### src/rtl/fsgn_pipe_if.sv
// Request/result bundle for the FP sign-manipulation pipe.
// master drives requests and consumes results; slave is the unit itself.
interface fsgn_pipe_if #(
  parameter int EXP_W = 8,
  parameter int MAN_W = 23,
  parameter int TAG_W = 5
);
  localparam int W = 1 + EXP_W + MAN_W;

  logic             in_valid;
  logic             in_ready;
  logic [2:0]       op;
  logic [W-1:0]     x;
  logic [W-1:0]     z;
  logic [TAG_W-1:0] tag_in;
  logic [W-1:0]     y;
  logic             out_valid;
  logic             out_ready;
  logic [TAG_W-1:0] tag_out;
  logic             nan_flag;
  logic             illegal;

  modport master (
    output in_valid, op, x, z, tag_in, out_ready,
    input  in_ready, y, out_valid, tag_out, nan_flag, illegal
  );

  modport slave (
    input  in_valid, op, x, z, tag_in, out_ready,
    output in_ready, y, out_valid, tag_out, nan_flag, illegal
  );
endinterface

### src/rtl/fsgn_pipe.sv
// FP sign unit (FABS/FNEG/FSGNJ/FSGNJN/FSGNJX/FMV) with a LATENCY-deep
// valid/ready pipeline; stage 1 computes, later stages only carry data.
module fsgn_pipe #(
  parameter int EXP_W   = 8,
  parameter int MAN_W   = 23,
  parameter int LATENCY = 2,
  parameter int TAG_W   = 5
) (
  input  logic         sys_clk,
  input  logic         rstn,
  fsgn_pipe_if.slave   bus
);
  localparam int W = 1 + EXP_W + MAN_W;

  generate
    if (LATENCY < 1 || LATENCY > 4) begin : g_bad_latency
      $error("fsgn_pipe: LATENCY must be in 1..4");
    end
  endgenerate

  typedef struct packed {
    logic [W-1:0]     y;
    logic [TAG_W-1:0] tag;
    logic             nan;
    logic             ill;
  } rsp_t;

  rsp_t                 res;
  rsp_t [LATENCY:1]     stg;
  logic [LATENCY:1]     vld_pipe;
  logic [LATENCY:1]     adv;
  logic                 run;
  logic                 s;
  logic                 unused_z;

  // Only the sign of z ever matters.
  assign unused_z = ^bus.z[W-2:0];

  always_comb begin
    s = bus.x[W-1];
    case (bus.op)
      3'd0:    s = 1'b0;
      3'd1:    s = ~bus.x[W-1];
      3'd2:    s = bus.z[W-1];
      3'd3:    s = ~bus.z[W-1];
      3'd4:    s = bus.x[W-1] ^ bus.z[W-1];
      default: s = bus.x[W-1];
    endcase
    res.y   = {s, bus.x[W-2:0]};
    res.tag = bus.tag_in;
    res.ill = (bus.op[2:1] == 2'b11);
    res.nan = (&bus.x[W-2:MAN_W]) & (|bus.x[MAN_W-1:0]);
  end

  // Ready ripples back from the output: a stage moves if any stage at or
  // after it is empty, or the consumer takes the head.
  always_comb begin
    run = bus.out_ready;
    adv = '0;
    for (int k = LATENCY; k >= 1; k--) begin
      run    = run | ~vld_pipe[k];
      adv[k] = run;
    end
  end

  always_ff @(posedge sys_clk or negedge rstn) begin
    if (!rstn) begin
      vld_pipe <= '0;
      stg      <= '0;
    end else begin
      if (adv[1]) begin
        vld_pipe[1] <= bus.in_valid;
        stg[1]      <= res;
      end
      for (int k = 2; k <= LATENCY; k++) begin
        if (adv[k]) begin
          vld_pipe[k] <= vld_pipe[k-1];
          stg[k]      <= stg[k-1];
        end
      end
    end
  end

  assign bus.in_ready  = adv[1] & rstn;
  assign bus.out_valid = vld_pipe[LATENCY];
  assign bus.y         = stg[LATENCY].y;
  assign bus.tag_out   = stg[LATENCY].tag;
  assign bus.nan_flag  = stg[LATENCY].nan;
  assign bus.illegal   = stg[LATENCY].ill;
endmodule

### src/flat_wrapper.sv
// flat-port wrapper written by rule: the top's interface ports become plain ports
module fsgn_pipe_flat 
#(
  parameter int EXP_W   = 8,
  parameter int MAN_W   = 23,
  parameter int LATENCY = 2,
  parameter int TAG_W   = 5
)
  (sys_clk, rstn, bus_in_valid, bus_op, bus_x, bus_z, bus_tag_in, bus_out_ready, bus_in_ready, bus_y, bus_out_valid, bus_tag_out, bus_nan_flag, bus_illegal);
  fsgn_pipe_if #(.EXP_W(EXP_W), .MAN_W(MAN_W), .TAG_W(TAG_W)) bus_i ();
  input  logic sys_clk;
  input  logic rstn;
  input wire logic [$bits(bus_i.in_valid)-1:0] bus_in_valid;
  input wire logic [$bits(bus_i.op)-1:0] bus_op;
  input wire logic [$bits(bus_i.x)-1:0] bus_x;
  input wire logic [$bits(bus_i.z)-1:0] bus_z;
  input wire logic [$bits(bus_i.tag_in)-1:0] bus_tag_in;
  input wire logic [$bits(bus_i.out_ready)-1:0] bus_out_ready;
  output wire logic [$bits(bus_i.in_ready)-1:0] bus_in_ready;
  output wire logic [$bits(bus_i.y)-1:0] bus_y;
  output wire logic [$bits(bus_i.out_valid)-1:0] bus_out_valid;
  output wire logic [$bits(bus_i.tag_out)-1:0] bus_tag_out;
  output wire logic [$bits(bus_i.nan_flag)-1:0] bus_nan_flag;
  output wire logic [$bits(bus_i.illegal)-1:0] bus_illegal;
  assign bus_i.in_valid = bus_in_valid;
  assign bus_i.op = bus_op;
  assign bus_i.x = bus_x;
  assign bus_i.z = bus_z;
  assign bus_i.tag_in = bus_tag_in;
  assign bus_i.out_ready = bus_out_ready;
  assign bus_in_ready = bus_i.in_ready;
  assign bus_y = bus_i.y;
  assign bus_out_valid = bus_i.out_valid;
  assign bus_tag_out = bus_i.tag_out;
  assign bus_nan_flag = bus_i.nan_flag;
  assign bus_illegal = bus_i.illegal;
  fsgn_pipe #(.EXP_W(EXP_W), .MAN_W(MAN_W), .LATENCY(LATENCY), .TAG_W(TAG_W)) u_core (.sys_clk(sys_clk), .rstn(rstn), .bus(bus_i));
endmodule
### config.mk
export PLATFORM = asap7
export DESIGN_NAME = fsgn_pipe_flat
export DESIGN_NICKNAME = d
export VERILOG_FILES = /design/src/rtl/fsgn_pipe_if.sv /design/src/rtl/fsgn_pipe.sv /design/src/flat_wrapper.sv
export SDC_FILE = /design/constraint.sdc
export NUM_CORES = 1
export LEC_CHECK = 0
export BUFFER_PORTS_ARGS = -buffer_cell BUFx4_ASAP7_75t_R
export CORE_MARGIN = 1
export CORE_UTILIZATION = 46
export CORNER = TC
export CTS_BUF_LIST = BUFx4_ASAP7_75t_R BUFx8_ASAP7_75t_R BUFx16f_ASAP7_75t_R
export CTS_CLUSTER_SIZE = 10
export DETAILED_ROUTE_END_ITERATION = 10
export GPL_TIMING_DRIVEN = 0
export PLACE_DENSITY = 0.81
export SLEW_MARGIN = 20
export SYNTH_ARGS = -nofsm -noshare
export SYNTH_HDL_FRONTEND = slang
export SYNTH_SLANG_ARGS = --single-unit
### constraint.sdc
# times in ps, capacitances in fF
create_clock -name sys_clk -period 300 [get_ports sys_clk]
set_input_delay 30 -clock sys_clk [delete_from_list [all_inputs] [get_ports sys_clk]]
set_output_delay 30 -clock sys_clk [all_outputs]
set_load 0.5 [all_outputs]
### asap7_excerpts/config.mk
# Excerpt of asap7/config.mk
# A value set with ?= is a default, which the design's own settings replace.
export DONT_USE_CELLS          = *x1p*_ASAP7* *xp*_ASAP7*
export DONT_USE_CELLS          += SDF* ICG*
export MIN_ROUTING_LAYER       ?= M2
export MIN_CLK_ROUTING_LAYER   ?= M4
export MAX_ROUTING_LAYER       ?= M7
### asap7_excerpts/tech.lef
# Excerpt of asap7/lef/asap7_tech_1x_201209.lef
LAYER M2
  TYPE ROUTING ;
  DIRECTION HORIZONTAL ;
  WIDTH 0.018 ;
  PITCH 0.045 0.036 ;
END M2
LAYER M3
  TYPE ROUTING ;
  DIRECTION VERTICAL ;
  PITCH 0.036 ;
  WIDTH 0.018 ;
END M3
LAYER M4
  TYPE ROUTING ;
  DIRECTION HORIZONTAL ;
  PITCH 0.048 ;
  WIDTH 0.024 ;
END M4
LAYER M5
  TYPE ROUTING ;
  DIRECTION VERTICAL ;
  PITCH 0.048 ;
  WIDTH 0.024 ;
END M5
LAYER M6
  TYPE ROUTING ;
  DIRECTION HORIZONTAL ;
  PITCH 0.064 ;
  WIDTH 0.032 ;
END M6
LAYER M7
  TYPE ROUTING ;
  DIRECTION VERTICAL ;
  PITCH 0.064 ;
  WIDTH 0.032 ;
  TYPE ROUTING ;
  DIRECTION VERTICAL ;
END M7
# Excerpt of asap7/lef/asap7sc7p5t_28_R_1x_220121a.lef
SITE asap7sc7p5t
  CLASS CORE ;
  SIZE 0.054 BY 0.270 ;
END asap7sc7p5t
### asap7_excerpts/setRC.tcl
# Excerpt of asap7/setRC.tcl
# kohm/um and fF/um, for estimates until the routed wires are extracted.
set_layer_rc -layer M2 -resistance 4.62311E-02 -capacitance 1.84542E-01
set_layer_rc -layer M3 -resistance 3.63251E-02 -capacitance 1.53955E-01
set_layer_rc -layer M4 -resistance 2.03083E-02 -capacitance 1.89434E-01
set_layer_rc -layer M5 -resistance 1.93005E-02 -capacitance 1.71593E-01
set_layer_rc -layer M6 -resistance 1.18619E-02 -capacitance 1.76146E-01
set_layer_rc -layer M7 -resistance 1.25311E-02 -capacitance 1.47030E-01
set_wire_rc -signal -resistance 3.23151E-02 -capacitance 1.73323E-01
set_wire_rc -clock -resistance 5.13971E-02 -capacitance 1.44549E-01
### asap7_excerpts/cells.lib
/* An excerpt, not the whole library; the values are those that the flow read. It holds, for a
   selection of cell families, the type with the most instances after synthesis of run 1. Some cells
   of the worst setup path after synthesis of run 1 are included. Delay tables are given for some
   arcs of that path. Units and nominal conditions, the same in each file, are given once. Other
   cells, attributes and tables are omitted. */
/* asap7/lib/NLDM/asap7sc7p5t_INVBUF_RVT_TT_nldm_220122.lib.gz */
library (asap7sc7p5t_INVBUF_RVT_TT_nldm_211120) {
  delay_model : table_lookup;
  capacitive_load_unit (1,ff);
  leakage_power_unit : "1pW";
  time_unit : "1ps";
  voltage_unit : "1V";
  nom_temperature : 25;
  nom_voltage : 0.7;
  operating_conditions (PVT_0P7V_25C) {
    process : 1;
    temperature : 25;
    voltage : 0.7;
  }
  lu_table_template (delay_template_7x7_x1) {
    variable_1 : input_net_transition;
    variable_2 : total_output_net_capacitance;
  }
  cell (BUFx2_ASAP7_75t_R) {
    area : 0.0729;
    leakage_power () {
      value : 136.426;
    }
    pin (Y) {
      direction : output;
      function : "A";
      max_capacitance : 92.16;
      timing () {
        related_pin : "A";
        timing_sense : positive_unate;
        timing_type : combinational;
        cell_fall (delay_template_7x7_x1) {
          index_1 ("5, 10, 20, 40, 80, 160, 320");
          index_2 ("1.44, 2.88, 5.76, 11.52, 23.04, 46.08, 92.16");
          values ( \
            "18.469, 21.5177, 26.7805, 36.4587, 55.2937, 92.8053, 167.651", \
            "20.1543, 23.2247, 28.4881, 38.1668, 57.0363, 94.5265, 169.396", \
            "23.8343, 26.8191, 32.0155, 41.7962, 60.6564, 98.2173, 173.081", \
            "30.2713, 33.4216, 38.7057, 48.4234, 67.1997, 104.667, 179.54", \
            "39.1506, 42.5447, 48.1008, 57.9234, 76.8625, 114.324, 189.127", \
            "51.4428, 55.2048, 61.1634, 71.2342, 90.1515, 127.804, 202.553", \
            "67.8243, 72.1925, 78.8022, 89.4095, 108.375, 145.638, 220.33" \
          );
        }
      }
    }
    pin (A) {
      direction : input;
      capacitance : 0.534279;
    }
  }
  cell (INVx1_ASAP7_75t_R) {
    area : 0.04374;
    leakage_power () {
      value : 51.1588;
    }
    pin (Y) {
      direction : output;
      function : "!A";
      max_capacitance : 46.08;
    }
    pin (A) {
      direction : input;
      capacitance : 0.619928;
    }
  }
}
/* asap7/lib/NLDM/asap7sc7p5t_SEQ_RVT_TT_nldm_220123.lib */
library (asap7sc7p5t_SEQ_RVT_TT_nldm_220123) {
  lu_table_template (delay_template_7x7) {
    variable_1 : input_net_transition;
    variable_2 : total_output_net_capacitance;
  }
  cell (DFFASRHQNx1_ASAP7_75t_R) {
    area : 0.37908;
    leakage_power () {
      value : 288.555;
    }
    pin (QN) {
      direction : output;
      function : "IQN";
      max_capacitance : 46.08;
      timing () {
        related_pin : "CLK";
        timing_sense : non_unate;
        timing_type : rising_edge;
        cell_fall (delay_template_7x7) {
          index_1 ("5, 10, 20, 40, 80, 160, 320");
          index_2 ("0.72, 1.44, 2.88, 5.76, 11.52, 23.04, 46.08");
          values ( \
            "52.3163, 58.133, 67.2161, 80.6453, 102.26, 141.037, 216.121", \
            "54.0278, 59.8579, 68.9454, 82.3745, 103.994, 142.767, 217.848", \
            "57.3852, 63.2169, 72.3062, 85.7377, 107.359, 146.133, 221.215", \
            "63.0432, 68.8819, 77.9739, 91.4094, 113.046, 151.79, 226.828", \
            "71.2421, 77.1001, 86.1947, 99.6339, 121.274, 160.028, 235.072", \
            "82.509, 88.3227, 97.4044, 110.844, 132.466, 171.227, 246.26", \
            "97.6352, 103.419, 112.47, 125.896, 147.549, 186.348, 261.403" \
          );
        }
      }
    }
    pin (CLK) {
      direction : input;
      capacitance : 0.462899;
    }
    pin (D) {
      direction : input;
      capacitance : 0.561679;
    }
    pin (RESETN) {
      direction : input;
      capacitance : 0.73979;
    }
    pin (SETN) {
      direction : input;
      capacitance : 1.07945;
    }
    ff (IQN,IQNN) {
      clear : "!SETN";
      clocked_on : "CLK";
      next_state : "!D";
      preset : "!RESETN";
    }
  }
}
/* asap7/lib/NLDM/asap7sc7p5t_SIMPLE_RVT_TT_nldm_211120.lib.gz */
library (asap7sc7p5t_SIMPLE_RVT_TT_nldm_211120) {
  cell (NAND2x1_ASAP7_75t_R) {
    area : 0.08748;
    leakage_power () {
      value : 91.2355;
    }
    pin (Y) {
      direction : output;
      function : "(!A) + (!B)";
      max_capacitance : 46.08;
    }
    pin (A) {
      direction : input;
      capacitance : 0.990183;
    }
    pin (B) {
      direction : input;
      capacitance : 0.990331;
    }
  }
}
### Yosys cells after proc, flatten, opt, wreduce, memory -nomap -nowiden

Index checks and enable logic that the tools add are counted.

* reductions and logical operators: 3
* equality and inequality tests: 5
* bitwise logic cells: 9
* multiplexer cells: 1

Operators with widths (count)
* OR reduction 23 bit: 1
* AND reduction 8 bit: 1
* == test 3 x 2 -> 1 bit (second input constant): 2
* case mux 1 bit (5 select lines): 1
* NOT 1 bit: 4
* == test 3 x 1 -> 1 bit (second input constant): 1
* == test 3 bit (second input constant): 1
* logical NOT 3 bit: 1
* bitwise AND 1 bit: 2
* == test 2 bit (second input constant): 1
* OR 1 bit: 2
* XOR 1 bit: 1

* register bits after elaboration: 80
* logic and storage cells: 28
* bits of input ports: 76

### Logic depth before layout (Yosys ltp)

Gate-level depths: netlist of run 1.

* word-level depth: 4
* depth in mapped cells: 5
* gate-level depth less buffers: 4

### Worst setup path after synthesis of run 1

OpenSTA, ideal clock, no wires.

* path kind: flip-flop to output port
* start: register u_core.vld_pipe[2] (netlist name)
* end: output port bus_in_ready
* buffers on the path: 2
* slack: 80.7 ps
* cell stages (with the launch flop): 5
* data arrival time: 189.3 ps
* cell sequence: DFFASRHQNx1 > OR3x1 > BUFx3 > BUFx2 > AND2x2

* cells in the longest elaborated chain, start to end: 4

RTL lines
* from (decl): line fsgn_pipe.sv:30 `logic [LATENCY:1] vld_pipe;`
* from (signal, indexed assignment): line fsgn_pipe.sv:77 `vld_pipe[k] <= vld_pipe[k-1];`
* NOT 1 bit: line fsgn_pipe.sv:61 `run = run | ~vld_pipe[k];`
* OR 1 bit (2 in a row): line fsgn_pipe.sv:61
* bitwise AND 1 bit: line fsgn_pipe.sv:84 `assign bus.in_ready = adv[1] & rstn;`
* to (decl): line flat_wrapper.sv:19 `output wire logic [$bits(bus_i.in_ready)-1:0] bus_in_ready;`

No other way between the ends.

### Worst setup path in the final report of run 1

* start: register u_core.vld_pipe[1] (netlist name)
* end: output port bus_in_ready

* cells in the longest elaborated chain, start to end: 3

RTL lines (line)
* NOT 1 bit: fsgn_pipe.sv:61
* OR 1 bit: fsgn_pipe.sv:61
* bitwise AND 1 bit: fsgn_pipe.sv:84

No other way between the ends.

### The excerpt's cells in the synthesized netlist of run 1

Instances and area
* DFFASRHQNx1: count 80, area 30.326 sq um
* BUFx2: count 47, area 3.426 sq um
* INVx1: count 44, area 1.925 sq um
* NAND2x1: count 43, area 3.762 sq um
* types not in the excerpt (18): count 144, area 13.734 sq um
* all cells: count 358, area 53.173 sq um

### Slew, load and delay along the worst setup path after synthesis of run 1

OpenSTA, ideal clock, no wires.

* path kind: flip-flop to output port
* clock arrival at the launching flip-flop: 0.0 ps

Arcs
* DFFASRHQNx1: arc CLK -> QN, edges rise -> fall, slew at the input 0.0 ps, load 2.72 fF, cell delay 64.5 ps, output arrival 64.5 ps
* OR3x1: arc A -> Y, edges fall -> fall, slew at the input 37.0 ps, load 1.70 fF, cell delay 39.0 ps, output arrival 103.5 ps
* BUFx3: arc A -> Y, edges fall -> fall, slew at the input 19.0 ps, load 7.78 fF, cell delay 29.9 ps, output arrival 133.4 ps
* BUFx2: arc A -> Y, edges fall -> fall, slew at the input 21.9 ps, load 5.65 fF, cell delay 32.5 ps, output arrival 165.9 ps
* AND2x2: arc B -> Y, edges fall -> fall, slew at the input 23.4 ps, load 0.50 fF, cell delay 23.5 ps, output arrival 189.3 ps

* data arrival time: 189.3 ps
* data required time: 270.0 ps
* slack: 80.7 ps

==> reports/results.ini, run 1 <==
[power_and_ir_drop]
combPwrFrac_pct=28.3
clockPowerShare_pct=27.5
p_per_area_nw_per_um2=10330
finalPower_uw=746.9
p_seq_share_pct=44.2
total_leakage_power_uw=0.04753
peakVddDrop_uv=4619
netSwitchingFraction_pct=28.48
internal_power_uw=534.2
netSwitchingPower_uw=212.7

[global_route]
grt_pass1_wl_um=1710
overflow=0
grtUsagem3_pct=16.59
grt_pass1_vias=3644
grt_max_degree=82
groute.layer.m4.usage_pct=2.672
m2_usage_pct=17.75
busiest_layer=M2
grtUsageTotal_pct=8.147

[logic_synthesis]
ys_ff_latch=80
yosysTopAreaCell=DFFASRHQNx1
synth_cell_types=22
synth.cell_area_um2=53.17
syn_inst=358
avgSynthCellArea_um2=0.1485
synth.top_cell.area_share_pct=57.03
yosysWarnings=1
ys_seq_area_share_pct=57.03
synthTopCellsByArea=DFFASRHQNx1 (57%), OA21x2 (7.5%), NAND2x1 (7.1%)

[layout]
insertedDiodeCount=0
areaGrowthSynthToFinish_pct=35.92
fin_util_pct=64.19
fill_cells=597
nNetsFinal=648
seqCellArea_um2=30.33
layout-drive-gt1-share_pct=41.77
multi_input_area_um2=16.87

[placed_design]
gp_congestion=0.5359
port_buffers=85
hpwl_um=767.4

[floorplan]
die_area_um2=162.6
die_x_um=12.75
initial_core_util_pct=47.23
row_count=39
core-area_um2=112.6
die_height_um=12.75
boundaryPins=117

[setup_path]
critPathLaunch=u_core.vld_pipe[1]
required_ps=270
worstSetupEndpoint=bus_in_ready
crit_type=register to output port
r2r-start=u_core.vld_pipe[2]
rrSetupSlack_ps=53
worstRegToRegCells=6
rr_endpoint=u_core.bus.y[5]
critPathLaunchType=register
critPathMaxFanout=19
cp-end-kind=output port
crit_arrival_ps=260

[clock_network]
clock-sinks=80
htreeDepth=3
clk_pin_slew_worst_paths_ps=24
clockBufferDepth=2
cts_root_buffer=BUFx4
numCtsBuffers=9
clk_latency_ps=63
cts_tree=built

[drt]
route.detailed.drc=0
drtAntennaViolNets=0
routed_wl_um=1066
dr.pass1.iters=2
viasPerCell=5.753
drt-initial-drc-count=84
routedWlPerCell_um=1.627
num_vias=3768

[timing]
fmax_mhz=3451
setup_viol=0
maxSlewViolCount=0
max_slew_margin_pct=30.96
timing.final.hold_violations=0
post-route-period-util_pct=96.59
fin_crit_ps=289.8
tns_ps=0
fin_skew_ps=3.950
rsz0062_at_grt=no
tightest_slew_ps=220.9

[status]
status=finished clean

[min_path]
hp-class=primary input to asynchronous set/reset pin

[job]
cap_violations=0

-- registers in the layout, summed over array words and instances, names as in the netlist --
signal / cells
u_core.stg: 39
u_core.bus.y: 32
u_core.bus.tag_out: 5
u_core.vld_pipe: 2
u_core.bus.illegal: 1
u_core.bus.nan_flag: 1
-- cell families after synthesis --
family	count (synthesis)	share of synthesized area, %
other cells	1	0.08226
xor+xnor	1	0.3016
simple gates	98	16.40
compound gates	81	15.03
buf+inv	97	11.16
flops	80	57.03
-- cells in the mapped netlist --
cell type / count
AND2x2: 1
AND3x1: 2
AND4x1: 2
AO21x1: 37
AO22x2: 1
AOI211x1: 1
BUFx2: 47
BUFx3: 4
BUFx4f: 2
DFFASRHQNx1: 80
INVx1: 44
NAND2x1: 43
NOR2x1: 38
OA211x2: 2
OA21x2: 39
OA31x2: 1
OR2x2: 3
OR3x1: 3
OR4x1: 4
OR5x1: 2
TIEHIx1: 1
XNOR2x2: 1
-- repair_timing --
action / CTS / global route
endpoints found under the hold margin: 37 / 14
hold buffers: 37 / 1
resized for setup: 0 / 1
gates cloned: 0 / 0
endpoints found under the setup margin: 1 / 1
setup buffers: 2 / 0
-- routing by layer --
layer / wire length (µm) / up-vias / share of wire, %
M1: - / 1436 / -
M6: 0 / 0 / 0
M4: 108 / 59 / 10
M3: 536 / 252 / 50
M7: 0 / - / 0
M5: 45 / 0 / 4.2
M2: 376 / 2021 / 35
-- cell type report --
cell class	instances	share of cell area [%]
flip-flops and latches	80	41.96
multi-input cells	180	23.34
repair buffers	125	16.08
plain buffers	52	5.487
tie cells	80	4.842
well taps	78	3.147
inverters	44	2.663
clock buffers	14	2.280
clock inverters	2	0.2017
-- how the worst min path moves through the flow --
stage	startpoint	end	cells after the start	slack, ps
6_report	rstn	u_core.bus.y[28]	2	4
5_1_grt	bus_x[31]	u_core.stg[38]	3	0.9
4_1_cts	bus_x[31]	u_core.stg[38]	3	2
3_5_place_dp	u_core.vld_pipe[1]	u_core.vld_pipe[2]	1	62
3_3_place_gp	u_core.vld_pipe[1]	u_core.vld_pipe[2]	1	60
2_1_floorplan	rstn	u_core.bus.illegal	0	9
-- critical path, cell delays in order (launching register included) --
cell and delay, ps:
DFFASRHQNx1 64, OR3x1 39, BUFx4f 34, AND2x2 28, BUFx4 26
-- cells in the final DEF (no fill, tap or decap), types with 4 or more instances in the layout --
| cell | instances |
|---|---|
| OA21x2 | 39 |
| BUFx4 | 96 |
| NOR2x1 | 38 |
| OR4x1 | 4 |
| DFFASRHQNx1 | 80 |
| BUFx3 | 5 |
| BUFx2 | 84 |
| AO21x1 | 37 |
| INVx1 | 44 |
| TIEHIx1 | 80 |
| NAND2x1 | 43 |
-- power by group through the flow --
stage | Combinational (µW) | Sequential (µW) | Clock [µW]
2_1_floorplan | 124 | 336 | 0
3_3_place_gp | 200 | 337 | 0
3_5_place_dp | 202 | 338 | 0
4_1_cts | 212 | 330 | 208
5_1_grt | 222 | 332 | 217
6_report | 211 | 330 | 206
-- stage by stage --
step,hold slack (ps),cells,instance area [µm²],setup WS [ps]
3_3_place_gp,59.99,600,67.58,38.48
3_5_place_dp,61.52,600,67.58,39.23
4_1_cts,2.109,654,72.17,5.987
6_report,3.818,655,72.27,10.24
2_1_floorplan,8.837,437,56.63,80.69
5_1_grt,0.8502,655,72.27,1.977
Power figures use the tool's default switching activity.
==> run 2, diff against run 1 <==
--- a/config.mk
+++ b/config.mk
@@ -13,7 +13,8 @@
 export CTS_CLUSTER_SIZE = 10
 export DETAILED_ROUTE_END_ITERATION = 10
 export GPL_TIMING_DRIVEN = 0
-export PLACE_DENSITY = 0.81
+export PLACE_DENSITY_LB_ADDON = 0.1
+export SKIP_CTS_REPAIR_TIMING = 1
 export SLEW_MARGIN = 20
 export SYNTH_ARGS = -nofsm -noshare
 export SYNTH_HDL_FRONTEND = slang
==> run 2 against run 1 <==
Net effect: setup slack better by 7.1 ps; power down 1.2%; die area did not move; clock power shrank 5%; largest cell class unchanged; highest routed layer unchanged.
==> reports/results.ini, run 2 (same netlist as run 1, synthesis figures left out) <==
[floorplan]
die_x_um=12.75
initial_core_util_pct=47.23
core-area_um2=112.6
die_height_um=12.75
die_area_um2=162.6
boundaryPins=117
row_count=39

[setup_path]
cp_cell_sequence=OR3x1 > BUFx6f > AND2x2 > BUFx4
crit_family=flip-flops
crit_type=register to output port
required_ps=270
worst-path-buf-inv=2
crit_arrival_ps=253
cpPeakStageDelay_ps=73
critPathLaunchType=register
crit_slowest_cell=DFFASRHQNx1
cp-end-kind=output port
critPathMaxFanout=10

[layout]
areaGrowthSynthToFinish_pct=36.72
layout_commonest_cell=BUFx4
regMostFlops=u_core.stg
stdcell_area_um2=72.70
final_cell_mix=BUFx4 (96), BUFx2 (84), DFFASRHQNx1 (80), TIEHIx1 (80), INVx1 (44)
fill_cells=638
seqCellArea_um2=30.33
nNetsFinal=654
largest_register_ffs=39
insertedDiodeCount=0
multi_input_area_um2=16.87
layout-drive-gt1-share_pct=42.37

[timing]
fin_skew_ps=3.608
timing.final.hold_violations=0
fin_crit_ps=282.7
fmax_mhz=3537
setup_viol=0
max_slew_margin_pct=30.24
maxSlewViolCount=0
tightest_slew_ps=223.2
tns_ps=0
post-route-period-util_pct=94.23
rsz0062_at_grt=no

[power_and_ir_drop]
p_per_area_nw_per_um2=10150
total_leakage_power_uw=0.04819
peakVddDrop_uv=4269

[global_route]
grt_pass1_wl_um=1650
grtUsagem3_pct=14.24
overflow=0
busiest_layer=M2
grt_max_degree=82
groute.layer.m4.usage_pct=2.720
m2_usage_pct=18.78
grtUsageTotal_pct=7.897
grt_pass1_vias=3425

[job]
cap_violations=0

[drt]
drtAntennaViolNets=0
routed_wl_um=1041
viasPerCell=5.638
routedWlPerCell_um=1.575
route.detailed.drc=0
drt-initial-drc-count=95
num_vias=3727
dr.pass1.iters=3

[placed_design]
port_buffers=85
placed_cell_area_um2=67.58
hpwl_um=737.8
gp_congestion=0.5278

[clock_network]
htreeDepth=3
numCtsBuffers=9
cts_tree=built
clockBufferDepth=2
clock-sinks=80
clk_latency_ps=62
clk_pin_slew_worst_paths_ps=22
cts_root_buffer=BUFx4

[status]
status=finished clean

[min_path]
hp-class=primary input to register

-- run 2: cell types whose count changed in the layout (fill, tap and decap cells not counted), sizes merged --
cell / delta
BUF: +5
INV: +1
-- run 2: per-stage QoR --
stage                     worst slack, ps  total power (µW)  cells  hold WS [ps]  util (%)
after global routing                8.097             764.1    661         1.747     64.57
final                               17.31             737.7    661         4.080     64.57
after floorplan                     80.69             459.9    437         8.837         -
after CTS                          -37.06             730.4    616        -9.880     61.50
after detailed placement            34.29             539.3    600         62.37     60.02
after global placement              35.22             537.6    600         60.00     60.02
-- run 2: tightest hold or removal path: cells and delay by family --
kind	cells	cell delay, ps
buffers and inverters	1	20
AO/OA/AOI/OAI	2	32
-- run 2: final cells by class --
cell class              count  share of cell area (%)
repair buffers            131                   16.71
plain buffers              52                   5.495
well taps                  78                   3.129
tie cells                  80                   4.813
inverters                  44                   2.647
flip-flops and latches     80                   41.72
multi-input cells         180                   23.21
clock buffers              13                   2.026
clock inverters             3                  0.2607
-- run 2: layer usage --
layer  vias up  part of all wire, %  wire length [µm]
M5           0                  4.2                44
M1        1448                    -                 -
M6           0                    0                 0
M2        2012                   39               407
M4          53                  9.7               101
M7           -                    0                 0
M3         214                   47               488
-- run 2: worst paths after layout --
kind	depth (start not counted)	slack, ps	from	endpoint
max	4	17	u_core.vld_pipe[2]	bus_in_ready
min	3	4	bus_x[31]	u_core.stg[38]
max reg2reg	6	60	u_core.vld_pipe[2]	u_core.stg[36]
min reg2reg	2	68	u_core.stg[22]	u_core.bus.y[15]
max in group asynchronous	2	228	rstn	u_core.stg[22]
min in group asynchronous	2	4	rstn	u_core.bus.y[27]
-- run 2: power breakdown --
group	leakage [µW]	internal, µW	total [µW]	switching [µW]
clock	0.00197	90.8	195	104
combinational	0.0319	126	213	86.4
sequential	0.0143	309	330	21.6
==> run 3, diff against run 2 <==
--- a/config.mk
+++ b/config.mk
@@ -13,6 +13,7 @@
 export CTS_CLUSTER_SIZE = 10
 export DETAILED_ROUTE_END_ITERATION = 10
 export GPL_TIMING_DRIVEN = 0
+export MAX_ROUTING_LAYER = M5
 export PLACE_DENSITY_LB_ADDON = 0.1
 export SKIP_CTS_REPAIR_TIMING = 1
 export SLEW_MARGIN = 20
==> run 3 against run 2 <==
Net effect: sequential cell count did not move; register-to-register slack improved by 2 ps; setup slack improved by 0.73 ps; critical path type unchanged; largest power group unchanged; highest routed layer unchanged.
==> reports/results.ini, run 3 (same netlist as run 1, synthesis figures left out) <==
[layout]
fin_util_pct=64.57
regMostFlops=u_core.stg
final_cell_mix=BUFx4 (96), BUFx2 (84), DFFASRHQNx1 (80), TIEHIx1 (80), INVx1 (44)
largest_register_ffs=39
stdcell_area_um2=72.70
layout_commonest_cell=BUFx4
nNetsFinal=654
layout-drive-gt1-share_pct=42.37
multi_input_area_um2=16.87
seqCellArea_um2=30.33
areaGrowthSynthToFinish_pct=36.72
insertedDiodeCount=0
fill_cells=638

[floorplan]
core-area_um2=112.6
row_count=39
initial_core_util_pct=47.23
boundaryPins=117
die_x_um=12.75
die_height_um=12.75
die_area_um2=162.6

[setup_path]
cp-end-kind=output port
worstRegToRegCells=6
crit_arrival_ps=252
critPathMaxFanout=10
critPathLaunch=u_core.vld_pipe[2]
crit_type=register to output port
critPathLaunchType=register
r2r-start=u_core.vld_pipe[2]
required_ps=270

[min_path]
worstHoldPathCells=3
hp-start=bus_x[31]
hp-class=primary input to register

[placed_design]
port_buffers=85
gp_congestion=0.5783
placed_cell_area_um2=67.58
hpwl_um=737.8

[power_and_ir_drop]
internal_power_uw=525.9
netSwitchingFraction_pct=28.70
total_leakage_power_uw=0.04819
combPwrFrac_pct=28.9
netSwitchingPower_uw=211.7
p_seq_share_pct=44.8
p_per_area_nw_per_um2=10150
finalPower_uw=737.6
peakVddDrop_uv=4266
clockPowerShare_pct=26.4

[drt]
viasPerCell=5.670
routed_wl_um=1044
drtAntennaViolNets=0
drt-initial-drc-count=75
dr.pass1.iters=2
route.detailed.drc=0
num_vias=3748
routedWlPerCell_um=1.579

[clock_network]
clockBufferDepth=2
clk_latency_ps=63
cts_root_buffer=BUFx4
numCtsBuffers=9
clock-sinks=80
cts_tree=built
htreeDepth=3
clk_pin_slew_worst_paths_ps=22

[timing]
post-route-period-util_pct=93.99
setup_viol=0
max_slew_margin_pct=31.81
timing.final.hold_violations=0
maxSlewViolCount=0
rsz0062_at_grt=no
tightest_slew_ps=218.2
fin_skew_ps=3.595
fmax_mhz=3547
fin_crit_ps=282.0

[global_route]
busiest_layer=M2
grt_max_degree=82
grt_pass1_wl_um=1650
grtUsageTotal_pct=10.29
grt_pass1_vias=3435
overflow=0
m2_usage_pct=19.03
grtUsagem3_pct=14.54
groute.layer.m4.usage_pct=2.235

[status]
status=finished clean

[job]
cap_violations=0

[run 3: cell counts in the layout (fill, tap and decap cells not counted)]
No cell type changed its count.
[run 3: final cells by class]
class / count / area share, %
plain buffers: 52 / 5.495
clock buffers: 13 / 2.026
clock inverters: 3 / 0.2607
inverters: 44 / 2.647
multi-input cells: 180 / 23.21
flip-flops and latches: 80 / 41.72
well taps: 78 / 3.129
tie cells: 80 / 4.813
repair buffers: 131 / 16.71
[run 3: power groups by stage]
stage	sequential (µW)	clock [µW]	combinational, µW
after floorplan	336	0	124
after global placement	337	0	200
after detailed placement	338	0	201
after CTS	331	197	202
after global routing	332	206	225
final	330	194	213
[run 3: final timing paths]
check | to | slack [ps]
worst min register to register | u_core.bus.y[21] | 68
min in group asynchronous | u_core.bus.y[27] | 10
worst max-delay path | bus_in_ready | 18
worst min-delay path | u_core.stg[38] | 4
max in group asynchronous | u_core.stg[28] | 225
worst max register to register | u_core.stg[36] | 62
[run 3: metal layers]
metal	share of wire [%]	wire, µm	up-vias
M5	4.1	43	0
M2	40	417	2024
M1	-	-	1448
M3	47	486	221
M4	9.2	96	55
M7	0	0	-
M6	0	0	0
[run 3: metrics by stage]
| stage | hold WS (ps) | cells | setup slack (ps) | setup TNS, ps |
|---|---|---|---|---|
| finish | 4.284 | 661 | 18.04 | 0 |
| global route | 1.751 | 661 | 8.415 | 0 |
| CTS | -9.908 | 616 | -37.11 | -37.11 |
| detailed placement | 62.38 | 600 | 34.24 | 0 |
| global placement | 60.01 | 600 | 35.17 | 0 |
| floorplan | 8.837 | 437 | 80.69 | 0 |
[run 3: worst max-delay path: stages, from the launching register on]
cell and delay [ps]:
DFFASRHQNx1 73, OR3x1 42, BUFx6f 25, AND2x2 21, BUFx4 26
